==> src/rtl/i2s_rx_stereo_pkg.sv <==
// Shared types and constants for the stereo I2S receiver.
// Holds the FSM state encoding, channel ids and the bit-counter width helper.
package i2s_pkg;

  typedef enum logic [1:0] {
    IDLE,
    ALIGN,
    RUN
  } i2s_rx_state_t;

  localparam logic CH_LEFT  = 1'b0;
  localparam logic CH_RIGHT = 1'b1;

  function automatic int cnt_width(input int max_count);
    return $clog2(max_count + 1);
  endfunction

  // Bit counter saturates at 63, so it always needs 6 bits.
  localparam int CNT_MAX = 63;
  localparam int CNT_W   = cnt_width(CNT_MAX);

endpackage

==> src/rtl/i2s_rx_stereo_if.sv <==
// Word output port of the I2S receiver: channel-tagged data behind valid/ready.
interface i2s_rx_stereo_if #(
  parameter int DATA_W = 16
);
  logic [DATA_W-1:0] out_data;
  logic              out_ch;
  logic              out_valid;
  logic              out_ready;

  modport master (
    output out_data,
    output out_ch,
    output out_valid,
    input  out_ready
  );

  modport slave (
    input  out_data,
    input  out_ch,
    input  out_valid,
    output out_ready
  );
endinterface

==> src/rtl/i2s_rx_stereo_sync_fifo.sv <==
// Single-clock FIFO with wrap-bit pointers; a pop frees a slot for a same-cycle push when full.
module sync_fifo #(
  parameter int WIDTH = 17,
  parameter int DEPTH = 4
) (
  input  logic             clk,
  input  logic             rst,
  input  logic             push,
  input  logic [WIDTH-1:0] push_data,
  input  logic             pop,
  output logic [WIDTH-1:0] pop_data,
  output logic             full,
  output logic             empty
);
  localparam int AW = $clog2(DEPTH);
  localparam logic [AW:0] PTR_ONE = (AW + 1)'(1);

  logic [WIDTH-1:0] mem [DEPTH];
  logic [AW:0]      wr_ptr;
  logic [AW:0]      rd_ptr;
  logic             do_push;
  logic             do_pop;

  assign empty    = (wr_ptr == rd_ptr);
  assign full     = (wr_ptr[AW] != rd_ptr[AW]) && (wr_ptr[AW-1:0] == rd_ptr[AW-1:0]);
  assign do_pop   = pop & ~empty;
  assign do_push  = push & (~full | do_pop);
  assign pop_data = mem[rd_ptr[AW-1:0]];

  always_ff @(posedge clk) begin
    if (rst) begin
      wr_ptr <= '0;
      rd_ptr <= '0;
    end else begin
      if (do_push) wr_ptr <= wr_ptr + PTR_ONE;
      if (do_pop)  rd_ptr <= rd_ptr + PTR_ONE;
    end
  end

  always_ff @(posedge clk) begin
    if (do_push) mem[wr_ptr[AW-1:0]] <= push_data;
  end
endmodule

==> src/rtl/i2s_rx_stereo.sv <==
// Stereo I2S receiver: synchronises ws/sck, deserialises both half-frames and
// queues channel-tagged words, flagging bad slot lengths and FIFO overflow.
module i2s_rx_stereo
  import i2s_pkg::*;
#(
  parameter int         DATA_W     = 16,
  parameter int         SLOT_W     = 32,
  parameter logic [1:0] CH_EN      = 2'b11,
  parameter int         FIFO_DEPTH = 4
) (
  input  logic              clk,
  input  logic              rst,
  input  logic              en,
  input  logic              ws,
  input  logic              sck,
  input  logic              sd,
  input  logic              err_clr,
  output logic              frame_err,
  output logic              ovf,
  i2s_rx_stereo_if.master   rx
);
  localparam logic [CNT_W-1:0] DATA_LAST = CNT_W'(DATA_W);
  localparam logic [CNT_W-1:0] SLOT_CNT  = CNT_W'(SLOT_W);

  function automatic logic [CNT_W-1:0] sat_inc(input logic [CNT_W-1:0] v);
    return (v == '1) ? v : v + CNT_W'(1);
  endfunction

  i2s_rx_state_t     state, state_nxt;
  logic              ws_s1, ws_s2, ws_s3;
  logic              sck_s1, sck_s2, sck_s3;
  logic              ws_edge, sck_rise;
  logic              run_act, run_entry, in_word;
  logic [CNT_W-1:0]  cnt;
  logic              cur_ch;
  logic [DATA_W-1:0] shift_reg;
  logic              vld_p1;
  logic              frame_set, ovf_set;
  logic              fifo_pop, fifo_full, fifo_empty;
  logic [DATA_W:0]   fifo_head;

  // Stage p0: two-flop synchronisers plus one delay flop for edge detection
  always_ff @(posedge clk) begin
    if (rst) begin
      {ws_s1, ws_s2, ws_s3}    <= '0;
      {sck_s1, sck_s2, sck_s3} <= '0;
    end else begin
      {ws_s1, ws_s2, ws_s3}    <= {ws, ws_s1, ws_s2};
      {sck_s1, sck_s2, sck_s3} <= {sck, sck_s1, sck_s2};
    end
  end

  assign ws_edge   = ws_s2 ^ ws_s3;
  assign sck_rise  = sck_s2 & ~sck_s3;
  assign run_act   = (state == RUN) && en;
  assign run_entry = (state == ALIGN) && en && ws_edge;
  assign in_word   = (cnt != '0) && (cnt <= DATA_LAST);
  assign frame_set = run_act && ws_edge && (cnt != SLOT_CNT);
  assign fifo_pop  = rx.out_valid & rx.out_ready;
  assign ovf_set   = vld_p1 & fifo_full & ~fifo_pop;

  always_ff @(posedge clk) begin
    if (rst) state <= IDLE;
    else     state <= state_nxt;
  end

  always_comb begin
    state_nxt = state;
    case (state)
      IDLE:    if (en) state_nxt = ALIGN;
      ALIGN:   if (!en) state_nxt = IDLE;
               else if (ws_edge) state_nxt = RUN;
      RUN:     if (!en) state_nxt = IDLE;
      default: state_nxt = IDLE;
    endcase
  end

  // Stage p1: slot counter, word-complete strobe and sticky flags
  always_ff @(posedge clk) begin
    if (rst) begin
      cnt       <= '0;
      cur_ch    <= 1'b0;
      vld_p1    <= 1'b0;
      frame_err <= 1'b0;
      ovf       <= 1'b0;
    end else begin
      vld_p1 <= 1'b0;
      if (run_entry || (run_act && ws_edge)) begin
        cnt    <= '0;
        cur_ch <= ws_s2;
      end else if (run_act && sck_rise) begin
        cnt <= sat_inc(cnt);
        if (cnt == DATA_LAST && CH_EN[cur_ch]) vld_p1 <= 1'b1;
      end else if (!run_act) begin
        cnt <= '0;
      end

      if (frame_set)    frame_err <= 1'b1;
      else if (err_clr) frame_err <= 1'b0;

      if (ovf_set)      ovf <= 1'b1;
      else if (err_clr) ovf <= 1'b0;
    end
  end

  // The cnt==0 rise is the I2S one-bit delay slot and never lands in the word.
  always_ff @(posedge clk) begin
    if (run_act && sck_rise && !ws_edge && in_word)
      shift_reg <= {shift_reg[DATA_W-2:0], sd};
  end

  // Stage p2: channel-tagged word enters the output FIFO
  sync_fifo #(
    .WIDTH (DATA_W + 1),
    .DEPTH (FIFO_DEPTH)
  ) u_fifo (
    .clk       (clk),
    .rst       (rst),
    .push      (vld_p1),
    .push_data ({cur_ch, shift_reg}),
    .pop       (fifo_pop),
    .pop_data  (fifo_head),
    .full      (fifo_full),
    .empty     (fifo_empty)
  );

  // Storage is not reset, so the head is masked while the FIFO is empty.
  assign rx.out_valid = ~fifo_empty;
  assign rx.out_data  = fifo_empty ? '0 : fifo_head[DATA_W-1:0];
  assign rx.out_ch    = fifo_empty ? CH_LEFT : fifo_head[DATA_W];
endmodule

==> src/flat_wrapper.sv <==
// flat-port wrapper written by rule: the top's interface ports become plain ports
module i2s_rx_stereo_flat import i2s_pkg::*;
#(
  parameter int         DATA_W     = 16,
  parameter int         SLOT_W     = 32,
  parameter logic [1:0] CH_EN      = 2'b11,
  parameter int         FIFO_DEPTH = 4
)
  (clk, rst, en, ws, sck, sd, err_clr, frame_err, ovf, rx_out_data, rx_out_ch, rx_out_valid, rx_out_ready);
  i2s_rx_stereo_if #(.DATA_W(DATA_W)) rx_i ();
  input  logic clk;
  input  logic rst;
  input  logic en;
  input  logic ws;
  input  logic sck;
  input  logic sd;
  input  logic err_clr;
  output logic frame_err;
  output logic ovf;
  output wire logic [$bits(rx_i.out_data)-1:0] rx_out_data;
  output wire logic [$bits(rx_i.out_ch)-1:0] rx_out_ch;
  output wire logic [$bits(rx_i.out_valid)-1:0] rx_out_valid;
  input wire logic [$bits(rx_i.out_ready)-1:0] rx_out_ready;
  assign rx_out_data = rx_i.out_data;
  assign rx_out_ch = rx_i.out_ch;
  assign rx_out_valid = rx_i.out_valid;
  assign rx_i.out_ready = rx_out_ready;
  i2s_rx_stereo #(.DATA_W(DATA_W), .SLOT_W(SLOT_W), .CH_EN(CH_EN), .FIFO_DEPTH(FIFO_DEPTH)) u_core (.clk(clk), .rst(rst), .en(en), .ws(ws), .sck(sck), .sd(sd), .err_clr(err_clr), .frame_err(frame_err), .ovf(ovf), .rx(rx_i));
endmodule
==> config.mk <==
export PLATFORM = ihp-sg13g2
export DESIGN_NAME = i2s_rx_stereo_flat
export DESIGN_NICKNAME = d
export VERILOG_FILES = /design/src/rtl/i2s_rx_stereo_pkg.sv /design/src/rtl/i2s_rx_stereo_if.sv /design/src/rtl/i2s_rx_stereo_sync_fifo.sv /design/src/rtl/i2s_rx_stereo.sv /design/src/flat_wrapper.sv
export SDC_FILE = /design/constraint.sdc
export NUM_CORES = 1
export LEC_CHECK = 0
export ABC_CLOCK_PERIOD_IN_PS = 1800
export BUFFER_PORTS_ARGS = -buffer_cell sg13g2_buf_4
export CORE_MARGIN = 22
export CORE_UTILIZATION = 60
export CTS_CLUSTER_DIAMETER = 50
export CTS_CLUSTER_SIZE = 5
export DETAILED_ROUTE_END_ITERATION = 16
export GPL_ROUTABILITY_DRIVEN = 1
export PLACE_DENSITY = 0.85
export SLEW_MARGIN = 10
export SYNTH_ARGS = -nofsm -noshare
export SYNTH_HDL_FRONTEND = slang
export SYNTH_SLANG_ARGS = --single-unit
==> constraint.sdc <==
create_clock -name clk -period 1.8 [get_ports clk]
set_clock_uncertainty 0.2 [all_clocks]
set_input_delay 0.18 -clock clk [delete_from_list [all_inputs] [get_ports clk]]
set_output_delay 0.18 -clock clk [all_outputs]
set_load 0.005 [all_outputs]
==> run_results.csv, run 1 <==
group,metric,value,unit
status,violations,"fanout limit",
placement,dp_slack,0.153,ns
sta,max_freq,578,MHz
sta,min_period,1.73,ns
sta,setup_violations,0,
drt,postRouteAntennaNets,0,
placement,port_buffers,27,
drt,detailedRoute.firstIterationViolations,103,
placement,finalWeightedCongestion,0.500,
floorplanning,tap_cells,0,
global_routing,busiest_layer,"Metal2",
placement,dp_hpwl,9750,µm
sta,timing.final.ws_setup,0.0685,ns
cts,cts_tree,"built",
layout,n_antenna_cell,0,
global_routing,grt_max_degree,17,
worst_setup_path,crit_fanout,7,
floorplanning,boundaryPins,28,
layout,drive_gt1_share,12.4,%
logic_synthesis,yosysTopAreaCell,"dfrbpq_1",
logic_synthesis,ys_seq_area_share,58.8,%
drt,avgRoutedWirePerCell,25.4,µm
floorplanning,dieArea,0.0281,mm²
global_routing,grt_use_metal2,17.7,%
sta,finalCritPeriodShare,96.2,%
floorplanning,start_util,61.4,%
logic_synthesis,ys_seq_elements,110,
pwr,ir_worst_vdd,5.88,mV
global_routing,grt_pass1_wl,21200,µm
layout,area_growth,17.7,%
drt,routed_wirelength,13300,µm
cts,clockRootBuffer,"buf_4",
logic_synthesis,synth.top_cell.area_share,58.8,%
cts,cts_buffer_depth,2,
floorplanning,die_w,168,µm
sta,finalMaxSlewViolations,0,
layout,fin_nets,531,
global_routing,use_metal3,9.89,%
layout,n_fill_cell,611,
sta,slew-limit-headroom,83.3,%
cts,insertion_delay,0.34,ns
floorplanning,fp-row-count,32,
logic_synthesis,ys.flop_type,"dfrbpq_1",
logic_synthesis,ys_warn_count,1,
global_routing,grt_remaining_overflow,0,
global_routing,grt_use_metal4,0,%
worst_setup_path,arrival,1.75,ns
pwr,leakage,330,nW
cts,cts_buffers,17,
drt,drtPass1Iterations,4,
logic_synthesis,synth_area,0.00916,mm²
sta,finalSetupTns,0,ns
sta,drv_fanout,1,
cts,clk_pin_slew_worst_paths,0.04,ns
status,status,"finished, violations left",
floorplanning,coreArea,0.0149,mm²
worst_setup_path,cp-end-kind,"register",
logic_synthesis,yosysMostFrequentCell,"dfrbpq_1",
logic_synthesis,synthSimpleGateAreaFrac,8.84,%
cts,cts-htree-levels,4,
logic_synthesis,synth_comb_area_leader,"multiplexers",
global_routing,first_global_vias,3199,
drt,drt-vias-per-instance,5.63,
drt,drc,0,
global_routing,antenna_found_initial,0,
flow_run,maxCapViolCount,0,
layout,largest_reg_flops,68,
global_routing,grt_use_total,6.67,%
worst_setup_path,cp-start-kind,"register",
sta,whs,0.0627,ns
cts,cts_sinks,110,
worst_setup_path,criticalPathCategory,"register to register",
sta,hold_viol,0,
logic_synthesis,synthDistinctLibCells,30,
layout,fin_util,72.2,%
logic_synthesis,yosys-top-cells-area,"dfrbpq_1 (59%), mux2_1 (16%), mux4_1 (7.1%)",
hold_path,hold_path.class,"register to register",
drt,route.vias.total,2942,
sta,worstMarginPinSlew,0.420,ns
pwr,p_per_area,426,mW/mm²
logic_synthesis,synth_compound_area_share,1.45,%
logic_synthesis,synth_xor_xnor_area_share,1.43,%
logic_synthesis,avgSynthCellArea,25.9,µm²
logic_synthesis,syn_inst,354,
logic_synthesis,synthMuxAreaShare,24.6,%
worst_setup_path,crit_required,1.82,ns
logic_synthesis,synth_common_cells,"dfrbpq_1 (110), mux2_1 (81), and2_1 (19)",
floorplanning,die_h,168,µm
-- worst max-delay path: stages (launching register included) --
cell      delay, ns
dfrbpq_1       0.26
xor2_1         0.19
buf_1          0.12
nor4_2         0.07
nor3_1         0.36
buf_4          0.24
mux2_1         0.17
-- area by class of cell --
class	instances	area (µm²)	area share [%]
Inverter	8	45.4	0.421
Sequential cell	110	5390	50.0
Timing Repair Buffer	64	806	7.47
Clock buffer	17	392	3.64
Multi-Input combinational cell	212	3340	31.0
Clock inverter	2	10.9	0.101
Tie cell	110	798	7.41
-- worst paths after layout --
check	startpoint	endpoint	slack, ns	cells after the start
max	u_core.u_fifo.wr_ptr[1]	u_core.u_fifo.mem[3][5]	0.07	6
min	u_core.sck_s1	u_core.sck_s2	0.06	1
max reg2reg	u_core.u_fifo.wr_ptr[1]	u_core.u_fifo.mem[3][5]	0.07	6
min reg2reg	u_core.sck_s1	u_core.sck_s2	0.06	1
-- per-layer routing --
| layer | wire length, µm | part of all wire [%] |
|---|---|---|
| Metal5 | 0 | 0 |
| Metal3 | 5460 | 41 |
| Metal2 | 7660 | 58 |
| Metal4 | 176 | 1.3 |
-- where the power goes --
part / switching (W) / internal [W] / total [W]
Sequential: 0.00000267 / 0.00331 / 0.00331
Combinational: 0.0000417 / 0.0000243 / 0.0000661
Clock: 0.000544 / 0.000675 / 0.00122
Total: 0.000589 / 0.00401 / 0.00460
-- cells by family (layout without fill, tap and decap cells) --
family	Yosys count	after routing
other cells	1	110
simple gates	84	84
mux	105	105
xor+xnor	9	9
compound gates	14	14
buf+inv	31	91
flops	110	110
-- metrics by stage --
| step | std cells | power [W] | cell area, µm² |
|---|---|---|---|
| after CTS | 521 | 0.00461 | 10800 |
| after global routing | 523 | 0.00471 | 10800 |
| final | 523 | 0.00460 | 10800 |
| after detailed placement | 491 | 0.00340 | 10200 |
| after floorplan | 463 | 0.00338 | 9950 |
| after global placement | 491 | 0.00340 | 10200 |
-- cells in the final DEF, fill, tap and decap left out, drive strengths merged, types with 3 or more instances in the layout --
master / count
xor2: 6
nand3b: 4
nor2: 11
mux2: 88
nor3: 10
nor2b: 14
dfrbpq: 110
inv: 10
xnor2: 3
nand3: 5
o21ai: 3
nand2: 4
buf: 73
a21oi: 9
mux4: 17
dlygate4sd3: 8
tiehi: 110
nand2b: 3
nand4: 7
and2: 19
-- timing repair --
item	4_1_cts	5_1_grt
endpoints found under the hold margin	14	0
setup endpoints to repair	14	18
setup buffers	3	2
resized for setup	1	2
pin swaps	0	2
hold buffers	8	0
Power figures use the tool's default switching activity.
==> run 2, diff against run 1 <==
--- a/config.mk
+++ b/config.mk
@@ -13,7 +13,7 @@
 export CTS_CLUSTER_SIZE = 5
 export DETAILED_ROUTE_END_ITERATION = 16
 export GPL_ROUTABILITY_DRIVEN = 1
-export PLACE_DENSITY = 0.85
+export PLACE_DENSITY = 0.82
 export SLEW_MARGIN = 10
 export SYNTH_ARGS = -nofsm -noshare
 export SYNTH_HDL_FRONTEND = slang
==> run 2 against run 1 <==
  * The run still ends with fanout limit unresolved
  * Die area unchanged
  * Clock power about the same
  * Combinational power down 3%
==> run_results.csv, run 2 (synthesis gave the netlist of run 1 again) <==
group,metric,value,unit
placement,place_inst,490,
hold_path,hold_path.class,"register to register",
layout,final_common_cell,"tiehi",
global_routing,grt_max_degree,17,
layout,multi_input_area,0.00334,mm²
drt,detailedRoute.firstIterationViolations,144,
global_routing,antenna_found_initial,0,
cts,clk_pin_slew_worst_paths,0.04,ns
floorplanning,dieArea,0.0281,mm²
status,status,"finished, violations left",
drt,drc,0,
placement,port_buffers,27,
layout,ff_latch_area,0.00540,mm²
drt,drt-vias-per-instance,5.50,
drt,postRouteAntennaNets,0,
placement,dp_hpwl,9550,µm
cts,cts-htree-levels,4,
sta,slew-limit-headroom,89.8,%
floorplanning,boundaryPins,28,
pwr,leakage,330,nW
sta,max_freq,586,MHz
floorplanning,tap_cells,0,
sta,finalMaxSlewViolations,0,
sta,setup_violations,0,
layout,drive_gt1_share,14.2,%
floorplanning,die_w,168,µm
worst_setup_path,timing.rr.end,"u_core.u_fifo.mem[0][9]",
worst_setup_path,ff2ff_setup_slack,0.17,ns
worst_setup_path,cp-start-kind,"register",
cts,cts_tree,"built",
worst_setup_path,rr_worst_depth,5,
sta,hold_viol,0,
pwr,ir_worst_vdd,4.37,mV
pwr,p_per_area,427,mW/mm²
cts,cts_buffers,17,
layout,final_cell_mix,"tiehi (110), dfrbpq_1 (105), mux2_1 (81), buf_4 (30), and2_1 (19)",
cts,cts_sinks,110,
status,violations,"fanout limit",
flow_run,maxCapViolCount,0,
floorplanning,fp-row-count,32,
hold_path,hold_path_end,"u_core.ws_s2",
worst_setup_path,cp_cell_sequence,"xor2_1 -> nor3_2 -> inv_2 -> buf_4 -> buf_1 -> and2_1 -> buf_4",
global_routing,grt_remaining_overflow,0,
sta,finalSetupTns,0,ns
drt,routed_wirelength,12700,µm
worst_setup_path,critPathMaxStageDelay,0.22,ns
sta,finalCritPeriodShare,94.8,%
layout,n_fill_cell,606,
sta,whs,0.0600,ns
drt,route.vias.total,2859,
worst_setup_path,crit_fanout,8,
layout,largest_reg_flops,68,
cts,clockRootBuffer,"buf_4",
floorplanning,start_util,61.4,%
worst_setup_path,critPathMostFrequentCell,"buf_4",
layout,area_growth,17.5,%
worst_setup_path,criticalPathCategory,"register to primary output",
worst_setup_path,cp_top_family,"buffers and inverters",
layout,stdcell_count,520,
worst_setup_path,cp-end-kind,"primary output",
global_routing,grt_pass1_wl,20800,µm
floorplanning,coreArea,0.0149,mm²
worst_setup_path,crit_required,1.42,ns
global_routing,first_global_vias,3185,
global_routing,grt_use_total,6.44,%
sta,rsz0062_at_grt,"false",
cts,insertion_delay,0.33,ns
placement,finalWeightedCongestion,0.493,
drt,avgRoutedWirePerCell,24.3,µm
sta,drv_fanout,1,
layout,n_antenna_cell,0,
sta,worstMarginPinSlew,0.256,ns
hold_path,hold_depth,1,
layout,fin_nets,528,
sta,min_period,1.71,ns
floorplanning,die_h,168,µm
drt,drtPass1Iterations,8,
worst_setup_path,regToRegStartpoint,"u_core.u_fifo.rd_ptr[2]",
worst_setup_path,arrival,1.33,ns
worst_setup_path,path_buf_inv,4,
cts,cts_buffer_depth,2,
hold_path,min_from,"u_core.ws_s1",
worst_setup_path,slowest_stage,"dfrbpq_1",
[run 2: worst max path at each step]
stage                                  from  cells after the start                        to
global route        u_core.u_fifo.wr_ptr[2]                      7           rx_out_data[10]
global placement    u_core.u_fifo.rd_ptr[2]                      5   u_core.u_fifo.mem[2][6]
CTS                 u_core.u_fifo.wr_ptr[2]                      7            rx_out_data[9]
finish              u_core.u_fifo.rd_ptr[2]                      7            rx_out_data[2]
floorplan           u_core.u_fifo.rd_ptr[2]                      6  u_core.u_fifo.mem[2][16]
detailed placement  u_core.u_fifo.wr_ptr[1]                      5  u_core.u_fifo.mem[3][12]
[run 2: power by group]
group	internal [W]	total (W)	switching (W)
logic	0.0000240	0.0000644	0.0000403
clock network	0.000673	0.00121	0.000541
registers	0.00331	0.00331	0.00000256
total	0.00401	0.00459	0.000583
[run 2: layout make-up]
type                            count  share of cell area, %
Sequential cell                   110                   50.2
Multi-Input combinational cell    212                   31.1
Timing Repair Buffer               61                   7.15
Inverter                            8                  0.422
Tie cell                          110                   7.42
Clock buffer                       17                   3.64
Clock inverter                      2                  0.101
[run 2: per-stage QoR]
step / area (µm²) / util, % / total power, W / worst slack (ns)
global route: 10800 / 72.1 / 0.00471 / 0.00122
global placement: 10200 / 68.0 / 0.00340 / 0.186
detailed placement: 10200 / 68.0 / 0.00340 / 0.0821
finish: 10800 / 72.1 / 0.00459 / 0.0928
CTS: 10700 / 71.9 / 0.00462 / 0.0105
floorplan: 9950 / - / 0.00338 / 0.487
[run 2: layer usage]
layer   wire length (µm)  GRT usage (%)  vias up
Metal5                 0              0        -
Metal2              7190           16.8     1245
Metal1                 -              -     1589
Metal3              5290           9.78       25
Metal4               174              0        0
[run 2: what timing repair did]
item,in CTS,in global routing
setup buffers,2,0
hold buffers,9,0
pin swaps,2,2
hold endpoints to repair,17,0
resized for setup,3,9
cloned,0,0
endpoints found under the setup margin,13,27
==> run 3, diff against run 2 <==
--- a/config.mk
+++ b/config.mk
@@ -8,13 +8,14 @@
 export ABC_CLOCK_PERIOD_IN_PS = 1800
 export BUFFER_PORTS_ARGS = -buffer_cell sg13g2_buf_4
 export CORE_MARGIN = 22
-export CORE_UTILIZATION = 60
-export CTS_CLUSTER_DIAMETER = 50
+export CORE_UTILIZATION = 59
+export CTS_CLUSTER_DIAMETER = 200
 export CTS_CLUSTER_SIZE = 5
 export DETAILED_ROUTE_END_ITERATION = 16
 export GPL_ROUTABILITY_DRIVEN = 1
-export PLACE_DENSITY = 0.82
+export PLACE_DENSITY = 0.81
 export SLEW_MARGIN = 10
 export SYNTH_ARGS = -nofsm -noshare
 export SYNTH_HDL_FRONTEND = slang
+export SYNTH_HIERARCHICAL = 1
 export SYNTH_SLANG_ARGS = --single-unit
==> run 3 against run 2 <==
  * The flow still finishes with violations (fanout limit)
  * Power grew 2.9%
  * Clock-buffer cell count rose by 13
  * Sequential cell count is the same
  * First-iteration DRC count is 20% higher
  * Maximum frequency fell by 1.5%
  * Core utilization grew 1.4 points
  * Non-clock buffer count increased by 3
  * Combinational power up 1%
  * Via count up 3.3%
  * Design area is 1.5% higher
  * Critical path depth up 1
  * Worst hold slack worse by 0.025 ns
  * Critical path type is now register to register
==> run_results.csv, run 3 <==
group,metric,value,unit
logic_synthesis,synth_common_cells,"dfrbpq_1 (110), mux2_1 (72), nor2b_1 (28)",
layout,final_common_cell,"tiehi",
sta,drv_fanout,1,
layout,n_antenna_cell,0,
floorplanning,die_w,167,µm
cts,cts_buffer_depth,2,
global_routing,grt_pass1_wl,20800,µm
cts,cts-htree-levels,4,
sta,min_period,1.73,ns
hold_path,hold_path.class,"primary input to register",
cts,cts_sinks,110,
worst_setup_path,cp-end-kind,"register",
layout,n_fill_cell,631,
floorplanning,start_util,60.4,%
logic_synthesis,synth_xor_xnor_area_share,1.29,%
layout,largest_reg_flops,68,
logic_synthesis,yosysTopAreaCell,"dfrbpq_1",
floorplanning,fp-row-count,32,
global_routing,grt_max_degree,17,
global_routing,antenna_found_initial,0,
layout,area_growth,21.6,%
drt,routed_wirelength,13100,µm
sta,finalCritPeriodShare,96.3,%
sta,setup_violations,0,
sta,finalMaxSlewViolations,0,
layout,final_cell_mix,"tiehi (110), dfrbpq_1 (107), mux2_1 (72), buf_4 (33)",
cts,insertion_delay,0.34,ns
drt,postRouteAntennaNets,0,
placement,port_buffers,27,
logic_synthesis,synth_area,0.00898,mm²
drt,route.vias.total,2952,
pwr,leakage,311,nW
worst_setup_path,rr_worst_depth,8,
worst_setup_path,slowest_stage,"dfrbpq_2",
pwr,power.total,0.00472,W
drt,drc,0,
floorplanning,coreArea,0.0149,mm²
logic_synthesis,synth_compound_area_share,2.18,%
cts,cts_tree,"built",
logic_synthesis,syn_inst,348,
logic_synthesis,synthDistinctLibCells,32,
logic_synthesis,ys_warn_count,5,
status,violations,"fanout limit",
sta,hold_viol,0,
floorplanning,dieArea,0.0280,mm²
logic_synthesis,ys_seq_area_share,60.0,%
pwr,ir_worst_vdd,6.90,mV
placement,dp_hpwl,9480,µm
layout,stdcell_count,534,
logic_synthesis,yosys-top-cells-area,"dfrbpq_1 (60%), mux2_1 (15%), mux4_1 (7.2%)",
logic_synthesis,avgSynthCellArea,25.8,µm²
floorplanning,die_h,167,µm
floorplanning,boundaryPins,28,
cts,clockRootBuffer,"buf_4",
logic_synthesis,synthSimpleGateAreaFrac,9.21,%
cts,clk_pin_slew_worst_paths,0.04,ns
cts,cts_buffers,17,
drt,avgRoutedWirePerCell,24.5,µm
pwr,p_per_area,433,mW/mm²
layout,drive_gt1_share,15.9,%
layout,fin_nets,529,
logic_synthesis,ys.flop_type,"dfrbpq_1",
drt,drt-vias-per-instance,5.53,
sta,slew-limit-headroom,87.2,%
hold_path,hold_depth,5,
flow_run,maxCapViolCount,0,
placement,place_inst,488,
logic_synthesis,yosysMostFrequentCell,"dfrbpq_1",
worst_setup_path,crit_required,1.83,ns
drt,detailedRoute.firstIterationViolations,173,
sta,max_freq,577,MHz
logic_synthesis,synthMuxAreaShare,24.6,%
worst_setup_path,critPathMaxStageDelay,0.22,ns
logic_synthesis,ys_seq_elements,110,
drt,drtPass1Iterations,4,
worst_setup_path,cp_cell_sequence,"xnor2_1 -> and3_1 -> nor2b_2 -> inv_2 -> and4_2 -> or3_2 -> buf_2 -> mux2_1",
worst_setup_path,cp-start-kind,"register",
floorplanning,tap_cells,0,
logic_synthesis,synth_comb_area_leader,"multiplexers",
worst_setup_path,arrival,1.76,ns
worst_setup_path,criticalPathCategory,"register to register",
global_routing,grt_remaining_overflow,0,
sta,worstMarginPinSlew,0.322,ns
status,status,"finished, violations left",
global_routing,grt_use_total,6.57,%
worst_setup_path,crit_fanout,7,
sta,whs,0.0347,ns
logic_synthesis,synth.top_cell.area_share,60.0,%
placement,finalWeightedCongestion,0.493,
global_routing,first_global_vias,3071,
## run 3: cell types whose count changed in the layout (fill, tap and decap cells not counted), sizes merged, moves of 4 or more
cell	change
nand4	-5
and2	-14
nor2b	+14
nor3	-5
or3	+4
nor2	-6
buf	+16
a21oi	+5
## run 3: routing by layer
layer   vias to the layer above  global-route usage (%)  wire, µm  share of wire (%)
Metal1                     1607                       -         -                  -
Metal2                     1303                    17.1      7390                 57
Metal3                       42                    10.0      5540                 42
Metal4                        0                       0       131                1.0
Metal5                        -                       0         0                  0
## run 3: area by class of cell
| cell class | count | area [µm²] | share of cell area, % |
|---|---|---|---|
| inverter | 7 | 39.9 | 0.366 |
| timing repair buffer | 64 | 824 | 7.54 |
| clock inverter | 2 | 10.9 | 0.0997 |
| clock buffer | 30 | 486 | 4.45 |
| tie | 110 | 798 | 7.31 |
| sequential | 110 | 5390 | 49.4 |
| multi-input combinational | 211 | 3370 | 30.8 |
## run 3: logic make-up after synthesis
logic type	Yosys count
AOI/OAI and AO/OA	21
and+or+nand+nor	80
other	2
DFF	110
muxes	102
xor gates and xnor gates	8
buffers and inverters	25
## run 3: critical path, delay by kind of cell (launching register included)
kind	cells	cell delay (ns)
AND/OR/NAND/NOR	4	0.65
buffers and inverters	2	0.22
flip-flops	1	0.22
multiplexers	1	0.20
XOR/XNOR	1	0.13
## run 3: report_power, final
| group | switching [W] | internal [W] |
|---|---|---|
| sequential | 0.00000293 | 0.00331 |
| clock | 0.000592 | 0.000756 |
| combinational | 0.0000384 | 0.0000267 |
| total | 0.000633 | 0.00409 |
## run 3: final timing paths
path | end | from | slack [ns]
min | u_core/u_fifo/rd_ptr[0] | rx_out_ready | 0.03
max reg2reg | u_core/u_fifo/mem[1][7] | u_core/u_fifo/wr_ptr[0] | 0.07
max | u_core/u_fifo/mem[1][7] | u_core/u_fifo/wr_ptr[0] | 0.07
min reg2reg | u_core/sck_s2 | u_core/sck_s1 | 0.07
## run 3: through the flow
| stage | setup slack [ns] | TNS (ns) | util, % | cell area [µm²] |
|---|---|---|---|---|
| final | 0.0663 | 0 | 73.5 | 10900 |
| after global routing | -0.0158 | -0.0514 | 73.5 | 10900 |
| after CTS | 0.0274 | 0 | 72.9 | 10800 |
| after detailed placement | 0.0685 | 0 | 68.4 | 10200 |
| after global placement | 0.151 | 0 | 68.4 | 10200 |
| after floorplan | -0.0841 | -0.841 | - | 9810 |
## run 3: timing repair
action                                  in CTS  in global routing
cloned                                       0                  0
gates resized for setup                      5                 13
hold buffers                                 9                  0
setup buffers                                2                  3
pin swaps                                    2                  2
endpoints found under the setup margin      15                 45
hold endpoints to repair                    20                  0
